**config.mk**
```make
export PLATFORM = ihp-sg13g2
export DESIGN_NAME = ps2_byte_receiver_flat
export DESIGN_NICKNAME = d
export VERILOG_FILES = /design/src/rtl/ps2_pkg.sv /design/src/rtl/ps2_byte_receiver_if.sv /design/src/rtl/ps2_line_conditioner.sv /design/src/rtl/ps2_byte_receiver.sv /design/src/flat_wrapper.sv
export SDC_FILE = /design/constraint.sdc
export NUM_CORES = 1
export LEC_CHECK = 0
export BUFFER_PORTS_ARGS = -buffer_cell sg13g2_buf_2
export CELL_PAD_IN_SITES_DETAIL_PLACEMENT = 0
export CELL_PAD_IN_SITES_GLOBAL_PLACEMENT = 2
export CORE_ASPECT_RATIO = 0.7
export CORE_MARGIN = 20
export CORE_UTILIZATION = 41
export DETAILED_ROUTE_END_ITERATION = 12
export GPL_ROUTABILITY_DRIVEN = 1
export PLACE_DENSITY = 0.8
export RECOVER_POWER = 25
export SLEW_MARGIN = 20
export SYNTH_ARGS = -nofsm -noshare
export SYNTH_HDL_FRONTEND = slang
export SYNTH_SLANG_ARGS = --single-unit
```
**constraint.sdc**
```tcl
create_clock -name CLK -period 1.4 [get_ports CLK]
set_input_delay 0.21 -clock CLK [delete_from_list [all_inputs] [get_ports CLK]]
set_output_delay 0.21 -clock CLK [all_outputs]
set_load 0.01 [all_outputs]
```
**src/rtl/ps2_pkg.sv**
```systemverilog
// ps2_pkg: shared definitions for the PS/2 byte receive stage.
//   state_t                 receive FSM states (IDLE, DATA, PARITY, STOP, DONE)
//   ERR_PARITY / ERR_STOP   bit positions inside BYTE_ERROR_CODE
//   DEFAULT_TIMEOUT_CYCLES  inter-edge timeout (500 us at 100 MHz)
//   DEFAULT_FILTER_LEN      stability length of the optional glitch filter
//   parity_error()          odd-parity check over data plus parity bit
package ps2_pkg;

  typedef enum logic [2:0] {
    IDLE   = 3'd0,
    DATA   = 3'd1,
    PARITY = 3'd2,
    STOP   = 3'd3,
    DONE   = 3'd4
  } state_t;

  localparam int ERR_PARITY = 0;
  localparam int ERR_STOP   = 1;

  localparam int DEFAULT_TIMEOUT_CYCLES = 50000;
  localparam int DEFAULT_FILTER_LEN     = 8;

  // PS/2 uses odd parity: data plus parity bit must hold an odd number of ones.
  function automatic logic parity_error(input logic [7:0] data, input logic par);
    return ~(^{data, par});
  endfunction

endpackage

```
**src/rtl/ps2_byte_receiver_if.sv**
```systemverilog
// ps2_byte_receiver_if: consumer-side bundle of the PS/2 byte receiver.
//   READ_ENABLE      consumer -> receiver, permits reception
//   BYTE_READ[7:0]   last received byte, held until the next completed frame
//   BYTE_READY       one-cycle strobe, a frame has completed
//   BYTE_ERROR_CODE  {stop error, parity error}, valid with BYTE_READY, held after
//   TIMEOUT          one-cycle strobe, a frame was aborted by the inter-edge timeout
//
// Handshake: BYTE_READY is a valid-only strobe with no backpressure. The byte
// and error code are valid in the cycle BYTE_READY is high and stay stable
// until the next strobe. READ_ENABLE acts as the only flow control: while it
// is low no new frame starts and any frame in flight is abandoned silently.
interface ps2_byte_receiver_if;
  logic       READ_ENABLE;
  logic [7:0] BYTE_READ;
  logic       BYTE_READY;
  logic [1:0] BYTE_ERROR_CODE;
  logic       TIMEOUT;

  modport master (
    input  READ_ENABLE,
    output BYTE_READ,
    output BYTE_READY,
    output BYTE_ERROR_CODE,
    output TIMEOUT
  );

  modport slave (
    output READ_ENABLE,
    input  BYTE_READ,
    input  BYTE_READY,
    input  BYTE_ERROR_CODE,
    input  TIMEOUT
  );
endinterface

```
**src/rtl/ps2_line_conditioner.sv**
```systemverilog
// ps2_line_conditioner: conditions one raw PS/2 line.
//   CLK, RESET  system clock, synchronous active-high reset
//   LINE_IN     raw asynchronous line
//   LINE_OUT    conditioned level
//   FALL        one-cycle high when LINE_OUT went 1 -> 0
// A 2-FF synchroniser always precedes the edge detector. With the macro
// PS2_GLITCH_FILTER_EN defined, a stability filter sits between them: the
// conditioned level only follows the synchroniser after FILTER_LEN
// consecutive identical samples, delaying the line by FILTER_LEN cycles.
// All state resets to 1 because both PS/2 lines idle high, so leaving reset
// never fakes a falling edge.
module ps2_line_conditioner #(
  parameter int FILTER_LEN = 8
) (
  input  logic CLK,
  input  logic RESET,
  input  logic LINE_IN,
  output logic LINE_OUT,
  output logic FALL
);

`ifdef PS2_GLITCH_FILTER_EN
  localparam bit FILTER_ON = 1'b1;
`else
  localparam bit FILTER_ON = 1'b0;
`endif

  logic sync_q1;
  logic sync_q2;
  logic cond;
  logic prev_q;

  always_ff @(posedge CLK) begin
    if (RESET) begin
      sync_q1 <= 1'b1;
      sync_q2 <= 1'b1;
    end else begin
      sync_q1 <= LINE_IN;
      sync_q2 <= sync_q1;
    end
  end

  if (FILTER_ON && FILTER_LEN >= 1) begin : g_filter
    localparam int CW = (FILTER_LEN > 1) ? $clog2(FILTER_LEN) : 1;
    logic          filt_q;
    logic [CW-1:0] cnt_q;

    // cnt_q counts how many consecutive samples have disagreed with filt_q;
    // any agreeing sample restarts the count, so short pulses vanish.
    always_ff @(posedge CLK) begin
      if (RESET) begin
        filt_q <= 1'b1;
        cnt_q  <= '0;
      end else if (sync_q2 == filt_q) begin
        cnt_q <= '0;
      end else if (cnt_q == CW'(FILTER_LEN - 1)) begin
        filt_q <= sync_q2;
        cnt_q  <= '0;
      end else begin
        cnt_q <= cnt_q + CW'(1);
      end
    end

    assign cond = filt_q;
  end else begin : g_bypass
    assign cond = sync_q2;
  end

  always_ff @(posedge CLK) begin
    if (RESET) begin
      prev_q <= 1'b1;
    end else begin
      prev_q <= cond;
    end
  end

  assign LINE_OUT = cond;
  assign FALL     = prev_q & ~cond;

endmodule

```
**src/rtl/ps2_byte_receiver.sv**
```systemverilog
// ps2_byte_receiver: byte-level PS/2 device-to-host receive stage.
//   CLK            system clock (100 MHz)
//   RESET          synchronous active-high reset
//   CLK_MOUSE_IN   raw PS/2 clock line
//   DATA_MOUSE_IN  raw PS/2 data line
//   bus            consumer bundle (READ_ENABLE in; BYTE_READ, BYTE_READY,
//                  BYTE_ERROR_CODE, TIMEOUT out)
//   DEBUG_STATE    current receive FSM state
// Frames are 11 bits sampled on PS/2 clock falling edges: start (0), eight
// data bits LSB first, odd parity, stop (1). Parity and stop errors are
// flagged but the byte is still delivered. A frame that stalls for
// TIMEOUT_CYCLES between falling edges is abandoned with a TIMEOUT strobe.
// Optional macro PS2_GLITCH_FILTER_EN adds a FILTER_LEN stability filter to
// both lines (see ps2_line_conditioner).
module ps2_byte_receiver
  import ps2_pkg::*;
#(
  parameter int TIMEOUT_CYCLES = DEFAULT_TIMEOUT_CYCLES,
  parameter int FILTER_LEN     = DEFAULT_FILTER_LEN
) (
  input  logic                       CLK,
  input  logic                       RESET,
  input  logic                       CLK_MOUSE_IN,
  input  logic                       DATA_MOUSE_IN,
  ps2_byte_receiver_if.master        bus,
  output state_t                     DEBUG_STATE
);

  localparam int TW = (TIMEOUT_CYCLES > 1) ? $clog2(TIMEOUT_CYCLES) : 1;

  logic clk_fall;
  logic clk_level_unused;
  logic data_s;
  logic data_fall_unused;

  ps2_line_conditioner #(.FILTER_LEN(FILTER_LEN)) u_clk_cond (
    .CLK      (CLK),
    .RESET    (RESET),
    .LINE_IN  (CLK_MOUSE_IN),
    .LINE_OUT (clk_level_unused),
    .FALL     (clk_fall)
  );

  ps2_line_conditioner #(.FILTER_LEN(FILTER_LEN)) u_data_cond (
    .CLK      (CLK),
    .RESET    (RESET),
    .LINE_IN  (DATA_MOUSE_IN),
    .LINE_OUT (data_s),
    .FALL     (data_fall_unused)
  );

  state_t        state_q;
  state_t        state_d;
  logic [2:0]    bit_cnt_q;
  logic [7:0]    shift_q;
  logic          parity_q;
  logic [TW-1:0] tcnt_q;
  logic [7:0]    byte_q;
  logic [1:0]    err_q;
  logic          timeout_q;
  logic          timeout_hit;
  logic          re;

  assign re = bus.READ_ENABLE;

  // State register.
  always_ff @(posedge CLK) begin
    if (RESET) begin
      state_q <= IDLE;
    end else begin
      state_q <= state_d;
    end
  end

  // Next-state logic. Inside a frame the priority is: READ_ENABLE abort,
  // then a falling edge (so an edge arriving on the timeout cycle still
  // counts), then the timeout.
  always_comb begin
    state_d     = state_q;
    timeout_hit = 1'b0;
    unique case (state_q)
      IDLE: begin
        if (clk_fall && re && !data_s) state_d = DATA;
      end
      DATA, PARITY, STOP: begin
        if (!re) begin
          state_d = IDLE;
        end else if (clk_fall) begin
          if (state_q == DATA)        state_d = (bit_cnt_q == 3'd7) ? PARITY : DATA;
          else if (state_q == PARITY) state_d = STOP;
          else                        state_d = DONE;
        end else if (tcnt_q == TW'(TIMEOUT_CYCLES - 1)) begin
          state_d     = IDLE;
          timeout_hit = 1'b1;
        end
      end
      DONE:    state_d = IDLE;
      default: state_d = IDLE;
    endcase
  end

  // Datapath: shift register, counters and the held result registers.
  // Result registers load on the STOP edge so they are already valid in the
  // DONE cycle alongside BYTE_READY.
  always_ff @(posedge CLK) begin
    if (RESET) begin
      bit_cnt_q <= '0;
      shift_q   <= '0;
      parity_q  <= 1'b0;
      tcnt_q    <= '0;
      byte_q    <= '0;
      err_q     <= '0;
      timeout_q <= 1'b0;
    end else begin
      timeout_q <= timeout_hit;

      if (state_q == IDLE) begin
        bit_cnt_q <= '0;
      end else if (state_q == DATA && clk_fall) begin
        shift_q[bit_cnt_q] <= data_s;
        bit_cnt_q          <= bit_cnt_q + 3'd1;
      end

      if (state_q == PARITY && clk_fall) parity_q <= data_s;

      if (state_q == STOP && state_d == DONE) begin
        byte_q             <= shift_q;
        err_q[ERR_PARITY]  <= parity_error(shift_q, parity_q);
        err_q[ERR_STOP]    <= ~data_s;
      end

      if ((state_q == DATA || state_q == PARITY || state_q == STOP) && !clk_fall) begin
        tcnt_q <= tcnt_q + TW'(1);
      end else begin
        tcnt_q <= '0;
      end
    end
  end

  // Outputs.
  always_comb begin
    bus.BYTE_READY      = (state_q == DONE);
    bus.BYTE_READ       = byte_q;
    bus.BYTE_ERROR_CODE = err_q;
    bus.TIMEOUT         = timeout_q;
    DEBUG_STATE         = state_q;
  end

endmodule

```
**src/flat_wrapper.sv**
```systemverilog
// flat-port wrapper written by rule: the top's interface ports become plain ports
module ps2_byte_receiver_flat import ps2_pkg::*;
#(
  parameter int TIMEOUT_CYCLES = DEFAULT_TIMEOUT_CYCLES,
  parameter int FILTER_LEN     = DEFAULT_FILTER_LEN
)
  (CLK, RESET, CLK_MOUSE_IN, DATA_MOUSE_IN, DEBUG_STATE, bus_READ_ENABLE, bus_BYTE_READ, bus_BYTE_READY, bus_BYTE_ERROR_CODE, bus_TIMEOUT);
  ps2_byte_receiver_if bus_i ();
  input  logic CLK;
  input  logic RESET;
  input  logic CLK_MOUSE_IN;
  input  logic DATA_MOUSE_IN;
  output state_t DEBUG_STATE;
  input wire logic [$bits(bus_i.READ_ENABLE)-1:0] bus_READ_ENABLE;
  output wire logic [$bits(bus_i.BYTE_READ)-1:0] bus_BYTE_READ;
  output wire logic [$bits(bus_i.BYTE_READY)-1:0] bus_BYTE_READY;
  output wire logic [$bits(bus_i.BYTE_ERROR_CODE)-1:0] bus_BYTE_ERROR_CODE;
  output wire logic [$bits(bus_i.TIMEOUT)-1:0] bus_TIMEOUT;
  assign bus_i.READ_ENABLE = bus_READ_ENABLE;
  assign bus_BYTE_READ = bus_i.BYTE_READ;
  assign bus_BYTE_READY = bus_i.BYTE_READY;
  assign bus_BYTE_ERROR_CODE = bus_i.BYTE_ERROR_CODE;
  assign bus_TIMEOUT = bus_i.TIMEOUT;
  ps2_byte_receiver #(.TIMEOUT_CYCLES(TIMEOUT_CYCLES), .FILTER_LEN(FILTER_LEN)) u_core (.CLK(CLK), .RESET(RESET), .CLK_MOUSE_IN(CLK_MOUSE_IN), .DATA_MOUSE_IN(DATA_MOUSE_IN), .bus(bus_i), .DEBUG_STATE(DEBUG_STATE));
endmodule
```
==> results of run 1 <==
-- cells by family (layout without fill, tap and decap cells) --
group,after synthesis,after routing
XOR/XNOR,24,24
multiplexers,7,7
flip-flops,47,47
AO/OA/AOI/OAI,18,18
AND/OR/NAND/NOR,116,116
other,1,47
buffers and inverters,18,49
-- registers in the layout, summed over array words and instances, names as in the netlist --
signal                       cells
u_core.u_clk_cond.prev_q         1
u_core.parity_q                  1
u_core.u_data_cond.sync_q1       1
u_core.DEBUG_STATE               3
u_core.tcnt_q                   16
u_core.u_clk_cond.LINE_OUT       1
u_core.bus.BYTE_READ             8
u_core.bus.TIMEOUT               1
u_core.bit_cnt_q                 3
u_core.bus.BYTE_ERROR_CODE       2
u_core.u_clk_cond.sync_q1        1
u_core.u_data_cond.LINE_OUT      1
u_core.shift_q                   8
-- cell usage in the layout, fill, tap and decap left out, types with 6 or more instances in the layout --
cell and instances:
nand2_1 34, xor2_1 10, or2_1 6, dfrbpq_1 47, buf_2 8, nor2b_1 8
buf_1 25, nor2_1 25, inv_1 7, mux2_1 7, xnor2_1 14, nor3_1 7
nand3_1 9, a21oi_1 14, tiehi 47, buf_4 9
-- layout make-up --
cell class	instances	area [µm²]
fillers	561	4760
flip-flops and latches	47	2300
multi-input cells	165	1700
tie cells	47	341
repair buffers	33	254
clock buffers	9	131
inverters	6	32.7
clock inverters	1	5.44
-- power by group --
group | total (mW) | internal [mW] | switching (mW)
combinational | 0.0373 | 0.00793 | 0.0293
sequential | 1.80 | 1.80 | 0.00187
clock | 0.525 | 0.238 | 0.286
total | 2.37 | 2.05 | 0.317
-- worst reg2reg max path, stage by stage (launching register included) --
cell and delay [ps]:
dfrbpq_1 240, nand4_1 230, nor4_2 290, nand4_1 180, xor2_1 120, nor2_1 60
-- synth_stat cells, drive strengths merged --
cell     n
a21oi   14
a221oi   1
a22oi    1
and2     5
and3     2
and4     1
buf     12
dfrbpq  47
inv      6
mux2     7
nand2   34
nand2b   2
nand3    9
nand3b   5
nand4    4
nor2    25
nor2b    8
nor3     8
nor4     5
o21ai    2
or2      6
or3      2
tiehi    1
xnor2   14
xor2    10
-- worst paths after layout --
kind,start,endpoint,slack [ps],cells past startpoint
worst max-delay path,u_core.tcnt_q[0],u_core.tcnt_q[15],160,5
worst max register to register,u_core.tcnt_q[0],u_core.tcnt_q[15],160,5
worst min register to register,u_core.u_data_cond.sync_q1,u_core.u_data_cond.LINE_OUT,290,1
worst min-delay path,CLK_MOUSE_IN,u_core.u_clk_cond.sync_q1,140,2
-- metrics by stage --
step	util	instances	hold slack [ps]
after CTS	0.502	308	129
after global routing	0.500	308	117
after detailed placement	0.488	298	272
final	0.500	308	141
after global placement	0.488	298	269
after floorplan	-	277	266
-- routing by layer --
| layer | part of all wire | up-vias | track usage |
|---|---|---|---|
| Metal3 | 0.52 | 6 | 0.0856 |
| Metal5 | 0 | - | 0 |
| Metal2 | 0.48 | 670 | 0.0957 |
| Metal4 | 0.0043 | 0 | 0 |
| Metal1 | - | 906 | - |
==> summary.md, run 1 <==
| Metric | Value |
|---|---|
| Max-cap violations | 0 |
| Post-CTS Setup Bufs | 0 |
| Initial DRC count | between 60 and 70 |
| Slew Limit Fails | 0 |
| Crit share post-route | 0.886 |
| Status | finished, final reports clean |
| Largest family of logic cells by synthesized area | simple AND/OR/NAND/NOR gates |
| Post-CTS sizing | 0 |
| Die Area | 19900 µm² |
| PD cells | 497 nW/µm² |
| Synth Instances | roughly 230 |
| Hold Vio Cnt, Final | 0 |
| Buffers on Ports | 19 |
| Compound-cell area share of the yosys netlist | 0.0410 |
| Detailed Place HPWL | ~4600 µm |
| Final non-filler cell area | 4760 µm² |
| CP max-delay cell | nor4_2 |
| Slew @ Worst Pin | 270 ps |
| Cell area after placement | between 4000 and 5000 µm² |
| Post-route setup TNS | 0 ps |
| Worst-path clk slew | 40 ps |
| Core area | approximately 9500 µm² |
| Slew HR | 0.892 |
| Drt pass-1 iters | 4 |
| Routed length on Metal3 | between 3000 and 4000 µm |
| Mux share of post-synthesis cell area | 0.0305 |
| DRT Metal2 WL | between 2000 and 3000 µm |
| Critical path cell sequence | nand4_1, nor4_2, nand4_1, xor2_1, nor2_1 |
| Number of global-route vias before repair | approximately 1800 |
| Cell mode on critical path | nand4_1 |
| Die Wd | 160 µm |
| # Taps | 0 |
| Layout cell share with drive strength beyond 1 | 0.0747 |
| Share of the synthesized area in the top cell type | 0.553 |
| Cts hold-fix bufs | 0 |
| Initial antenna violation count | 0 |
| Min setup slack post-route | 160 ps |
| Site row count | 21 |
| Final setup fails | 0 |
| CP Launch Type | flop |
| IO Pins | 20 |
| CP Capture Type | flop |
| DRC | 0 |
| Gr ovfl total | 0 |
| Clock skew | 4.61 ps |
| Fmax | roughly 810 MHz |
| Vias | ~1600 |
| Initial core utilization | 0.437 |
| Placer Congestion | just under 0.5 |
| Area Growth Syn to Fin | 14.4% |
| Root buf cell | buf_4 |
| WP data arrival | 1350 ps |
| CTS tree | done |
| DRT antenna net count | 0 |
| Min Tclk post-route | 1240 ps |
| Worst Path Required | 1510 ps |
| Final nets | approximately 310 |
| Sequential area share after synthesis | 0.553 |
| Avg WL per Cell | 19.5 µm |
| Pin count of the biggest net entering global routing | 9 |
| Vias per Instance | around 5.1 |
| Maximum VDD drop | between 0.003 and 0.004 V |
| Average cell area after synthesis | roughly 18 µm² |
| Count of warnings emitted by yosys | 1 |
| CP top delay family | simple AND/OR/NAND/NOR gates |
| Buffers and inverters on the worst path | 0 |
| GRT Util Overall | 0.0451 |
| RSZ-0062 raised after global routing | false |
| Clock sinks | 47 |
| First-pass GRT wire length | around 10000 µm |
| Post-place setup slack | approximately 160 ps |
| Number of synthesized register bits | 47 |
| CP max stage delay | slightly below 300 ps |
| Post-Route WL | 5990 µm |
| Worst-path fanout max | 6 |
| Leak | 309 nW |
| Synthesized-area fraction occupied by and/or/nand/nor cells | 0.252 |
| Overall die height | 124 µm |
| Synth area leaders | dfrbpq_1, nand2_1, xnor2_1, nor2_1, xor2_1 |
| CTS Buf Count | 9 |
| N_diodes | 0 |
| Type of the worst min-delay path | input pin to flop |
| Max H-tree Level | 3 |
| Synthesized area | 4160 µm² |
| Longest Clk Path Bufs | 2 |
| Count of cell types in the netlist | 29 |
| Setup CP Type | flop to flop |
| Worst skew pair latency | approximately 230 ps |
| Overall Power | around 2.4 mW |
| Xor and xnor area share after synthesis | 0.0837 |
| Max-fanout violation count | 0 |
| Largest area contributor in the netlist | dfrbpq_1 |
| Routed Metal4 length | 26 µm |
Note: power is estimated with default switching activity, not from simulation.
==> run 2: changes to the inputs <==
--- a/config.mk
+++ b/config.mk
@@ -10,12 +10,12 @@
 export CELL_PAD_IN_SITES_GLOBAL_PLACEMENT = 2
 export CORE_ASPECT_RATIO = 0.7
 export CORE_MARGIN = 20
-export CORE_UTILIZATION = 41
+export CORE_UTILIZATION = 40
 export DETAILED_ROUTE_END_ITERATION = 12
 export GPL_ROUTABILITY_DRIVEN = 1
-export PLACE_DENSITY = 0.8
+export PLACE_DENSITY = 0.79
 export RECOVER_POWER = 25
-export SLEW_MARGIN = 20
 export SYNTH_ARGS = -nofsm -noshare
 export SYNTH_HDL_FRONTEND = slang
+export SYNTH_HIERARCHICAL = 1
 export SYNTH_SLANG_ARGS = --single-unit
==> run 2 against run 1 <==
Effect of this change: core utilization shrank 0.66 points; hold slack gained 2.3 ps; non-clock buffer count grew 1; first-iteration DRC count shrank 57%; clock skew is essentially flat; register-to-register slack gained 40 ps; global-route usage grew 0.17 points; clock power is essentially flat; via count shrank 2.0%; cell area shrank 0.53%; die area grew 1.2%; highest routed layer is now Metal3.
==> summary.md, run 2 <==
| Metric | Value |
|---|---|
| Max layer used | Metal3 |
| Cts hold-fix bufs | 0 |
| Initial antenna violation count | 0 |
| Max reg flops | 16 |
| Root buf cell | buf_4 |
| Clock Power Share | 0.222 |
| Placer Congestion | approximately 0.48 |
| Core area | 9600 µm² |
| FF-to-FF setup slack | roughly 200 ps |
| Slew Limit Fails | 0 |
| Longest Clk Path Bufs | 2 |
| Site row count | 21 |
| Max-fanout violation count | 0 |
| Pin count of the biggest net entering global routing | 9 |
| Area Growth Syn to Fin | 14.7% |
| Routed length on Metal3 | 3260 µm |
| Leak | approximately 320 nW |
| Worst Path Required | around 1500 ps |
| Cells on worst reg2reg path | 6 |
| First-pass GRT wire length | approximately 11000 µm |
| Cell mode on critical path | buf_1 |
| CP top delay family | simple AND/OR/NAND/NOR gates |
| Count of warnings emitted by yosys | 6 |
| DRC | 0 |
| Buffers and inverters on the worst path | 2 |
| Commonest non-fill, non-tap cells in the layout | dfrbpq_1, tiehi, nor2_1, nand2_1, buf_1 |
| Worst skew pair latency | roughly 230 ps |
| Largest reg by FF count | u_core/tcnt_q |
| Switching Share | 0.134 |
| Slew HR | 0.890 |
| Slew @ Worst Pin | 276 ps |
| Final setup fails | 0 |
| CP Capture Type | flop |
| DRT Metal2 WL | 3090 µm |
| Crit share post-route | 0.854 |
| Type of the worst min-delay path | input pin to flop |
| Detailed Place HPWL | ~5000 µm |
| Die Wd | 161 µm |
| Vias | between 1500 and 2000 |
| Int Power | 2.05 mW |
| Post-route setup TNS | 0 ps |
| RSZ-0062 raised after global routing | false |
| Post-CTS sizing | 0 |
| Setup CP Type | flop to flop |
| Layout cell share with drive strength beyond 1 | 0.0677 |
| Flop pwr share | 0.762 |
| Worst Hold Depth | 2 |
| Average cell area after synthesis | around 18 µm² |
| Number of global-route vias before repair | roughly 1700 |
| CP Launch Type | flop |
| Worst-path fanout max | 7 |
| Clock sinks | 47 |
| IO Pins | 20 |
| # Taps | 0 |
| Gr ovfl total | 0 |
| CTS tree | done |
| Synthesized area | 4130 µm² |
| CTS Buf Count | 9 |
| Final nets | around 320 |
| Post-CTS Setup Bufs | 0 |
| Drt pass-1 iters | 3 |
| Max H-tree Level | 3 |
| Clock skew | 4.83 ps |
| Status | finished, final reports clean |
| GRT Util Overall | 0.0468 |
| CP max-delay cell | dfrbpq_1 |
| PD cells | 500 nW/µm² |
| Routed Metal4 length | 0 µm |
| Buffers on Ports | 19 |
| DRT antenna net count | 0 |
| P_sw | roughly 0.32 mW |
| Initial core utilization | 0.430 |
| Vias per Instance | between 5 and 6 |
| N_diodes | 0 |
| Initial DRC count | 27 |
| Max-cap violations | 0 |
| Synth Instances | around 230 |
| WP data arrival | ~1300 ps |
| Post-Route WL | 6350 µm |
| Critical path cell sequence | nor2b_1, nand4_1, buf_1, buf_1, a21oi_1, nor2_1 |
| CP Depth | 6 |
| Fmax | 836 MHz |
| CP max stage delay | between 200 and 300 ps |
| Overall die height | between 100 and 150 µm |
| Min Tclk post-route | roughly 1200 ps |
| Worst-path clk slew | approximately 40 ps |
| Avg WL per Cell | 20.5 µm |
| Final core utilization | 0.493 |
| Maximum VDD drop | approximately 0.0040 V |
| Combinational Power Share | 0.016 |
| Die Area | ~20000 µm² |
| Hold Vio Cnt, Final | 0 |
-- run 2: layout make-up --
type | count | area [µm²]
tie cells | 47 | 341
fillers | 581 | 4860
clock inverters | 1 | 5.44
multi-input cells | 161 | 1630
inverters | 11 | 59.9
clock buffers | 9 | 131
repair buffers | 34 | 263
flip-flops and latches | 47 | 2300
-- run 2: worst reg2reg max path, stage by stage, from the launching register on --
cell,delay (ps)
dfrbpq_1,260
nor2b_1,210
nand4_1,170
buf_1,190
buf_1,130
a21oi_1,80
nor2_1,40
-- run 2: path summary, 6_finish.rpt --
path                                                  from                             to
worst min-delay path                          CLK_MOUSE_IN      u_core/u_clk_cond/sync_q1
worst max register to register       u_core/DEBUG_STATE[1]  u_core/bus.BYTE_ERROR_CODE[1]
worst max-delay path                 u_core/DEBUG_STATE[1]  u_core/bus.BYTE_ERROR_CODE[1]
worst min register to register  u_core/u_data_cond/sync_q1    u_core/u_data_cond/LINE_OUT
-- run 2: power by group through the flow --
stage	sequential [mW]	combinational (mW)	clock, mW
after global placement	1.83	0.0379	0
after detailed placement	1.83	0.0377	0
after CTS	1.80	0.0378	0.552
after global routing	1.80	0.0457	0.593
final	1.80	0.0386	0.525
after floorplan	1.83	0.0261	0
-- run 2: metrics by stage --
stage          cell area [µm²]  setup slack, ps  total power [mW]  std cells  hold WS, ps
2_1_floorplan             4450              314              1.85        278          271
3_3_place_gp              4620              218              1.87        300          277
3_5_place_dp              4620              188              1.87        300          277
4_1_cts                   4760              176              2.39        310          130
5_1_grt                   4740             41.7              2.44        310          117
6_report                  4740              204              2.37        310          144
-- run 2: layer usage --
layer,vias to the layer above,GRT usage
Metal3,0,0.0894
Metal5,-,0
Metal1,912,-
Metal4,0,0
Metal2,639,0.0983
==> run 3: changes to the inputs <==
--- a/config.mk
+++ b/config.mk
@@ -13,7 +13,7 @@
 export CORE_UTILIZATION = 40
 export DETAILED_ROUTE_END_ITERATION = 12
 export GPL_ROUTABILITY_DRIVEN = 1
-export PLACE_DENSITY = 0.79
+export PLACE_DENSITY = 0.8
 export RECOVER_POWER = 25
 export SYNTH_ARGS = -nofsm -noshare
 export SYNTH_HDL_FRONTEND = slang
==> run 3 against run 2 <==
Effect of this change: die area did not move; clock skew fell by 1.5 ps; worst setup slack improved by 6.5 ps; critical endpoint is now u_core/shift_q[4]; largest cell class unchanged; largest power group unchanged.
==> summary.md, run 3 (synthesized netlist as in run 2, its figures left out) <==
| Metric | Value |
|---|---|
| Initial core utilization | 0.430 |
| Final nets | between 300 and 400 |
| GRT Util Overall | 0.0437 |
| Pin count of the biggest net entering global routing | 9 |
| Initial DRC count | 32 |
| Worst-path clk slew | about 40 ps |
| Maximum VDD drop | approximately 0.012 V |
| DRT Metal2 WL | approximately 2900 µm |
| Final setup fails | 0 |
| Setup CP Type | flop to flop |
| Worst-path fanout max | 5 |
| Slew @ Worst Pin | between 200 and 300 ps |
| PD cells | 499 nW/µm² |
| Die Area | 20200 µm² |
| Avg WL per Cell | between 15 and 20 µm |
| Max-cap violations | 0 |
| Max-fanout violation count | 0 |
| Number of global-route vias before repair | between 1500 and 2000 |
| FILL cells | slightly below 600 |
| Slew Limit Fails | 0 |
| IO Pins | 20 |
| CTS Buf Count | 9 |
| Final non-filler cell area | 4730 µm² |
| N_diodes | 0 |
| CP Capture Type | flop |
| Cts hold-fix bufs | 0 |
| Longest Clk Path Bufs | 2 |
| DRC | 0 |
| WP data arrival | 1310 ps |
| Vias per Instance | between 5 and 6 |
| Routed length on Metal3 | roughly 3100 µm |
| Die Wd | approximately 160 µm |
| Buffers on Ports | 19 |
| Max H-tree Level | 3 |
| Fmax | between 800 and 900 MHz |
| Placer Congestion | about 0.48 |
| Core area | 9600 µm² |
| Cell area after placement | approximately 4600 µm² |
| Post-route setup TNS | 0 ps |
| Layout cell share with drive strength beyond 1 | 0.0680 |
| CP Launch Type | flop |
| Status | finished, final reports clean |
| Root buf cell | buf_4 |
| Post-CTS sizing | 0 |
| Clock sinks | 47 |
| Detailed Place HPWL | 4720 µm |
| Reg area | 2300 µm² |
| Slew HR | 0.895 |
| Post-CTS Setup Bufs | 0 |
| Largest reg by FF count | u_core/tcnt_q |
| Routed Metal4 length | around 4 µm |
| Worst Path Required | about 1500 ps |
| Site row count | 21 |
| Min Tclk post-route | 1190 ps |
| Max reg flops | 16 |
| Vias | approximately 1600 |
| # Taps | 0 |
| Overall Power | 2.36 mW |
| Post-Route WL | about 6000 µm |
| First-pass GRT wire length | around 9900 µm |
| Worst skew pair latency | roughly 230 ps |
| Commonest non-fill, non-tap cells in the layout | dfrbpq_1, tiehi, nor2_1, nand2_1, buf_1 |
| Leak | 313 nW |
| Area Growth Syn to Fin | 14.5% |
| Crit share post-route | 0.850 |
| Drt pass-1 iters | 4 |
| RSZ-0062 raised after global routing | false |
| Multi-input logic area | around 1600 µm² |
| CTS tree | done |
| Clock skew | around 3.3 ps |
| Initial antenna violation count | 0 |
| Gr ovfl total | 0 |
| DRT antenna net count | 0 |
| Overall die height | about 130 µm |
| Type of the worst min-delay path | input pin to flop |
| Hold Vio Cnt, Final | 0 |
-- run 3: cell count changes in the layout (fill, tap and decap cells not counted) --
cell,change
buf_1,-1
-- run 3: report_power, final --
group          total (mW)  switching (mW)  internal, mW
Clock               0.519           0.280         0.238
Combinational      0.0374          0.0290       0.00839
Sequential           1.80         0.00162          1.80
Total                2.36           0.311          2.05
-- run 3: worst max-delay path: stages, from the launching register on --
cell	delay [ps]
dfrbpq_1	180
nor2b_1	170
nand4_1	290
nor3_1	180
mux2_1	200
and2_1	70
-- run 3: final cells by class --
| type | count | area share |
|---|---|---|
| Sequential cell | 47 | 0.487 |
| Clock inverter | 1 | 0.00115 |
| Clock buffer | 9 | 0.0276 |
| Tie cell | 47 | 0.0721 |
| Inverter | 11 | 0.0127 |
| Multi-Input combinational cell | 161 | 0.346 |
| Timing Repair Buffer | 33 | 0.0541 |
-- run 3: final timing paths --
kind	start	endpoint	slack (ps)	depth (start not counted)
hold / removal	CLK_MOUSE_IN	u_core/u_clk_cond/sync_q1	150	2
setup / recovery	u_core/u_clk_cond/prev_q	u_core/shift_q[4]	210	5
hold reg to reg	u_core/u_data_cond/sync_q1	u_core/u_data_cond/LINE_OUT	290	1
setup reg to reg	u_core/u_clk_cond/prev_q	u_core/shift_q[4]	210	5
-- run 3: through the flow --
step | instances | setup WS, ps | hold WS [ps] | util
after detailed placement | 299 | 206 | 278 | 0.481
after CTS | 309 | 199 | 130 | 0.495
after floorplan | 278 | 314 | 271 | -
after global placement | 299 | 209 | 286 | 0.481
final | 309 | 210 | 146 | 0.493
after global routing | 309 | 85.8 | 113 | 0.493
-- run 3: layer usage --
layer | share of wire | track usage
Metal2 | 0.48 | 0.0920
Metal3 | 0.52 | 0.0835
Metal4 | 0.00066 | 0
Metal5 | 0 | 0
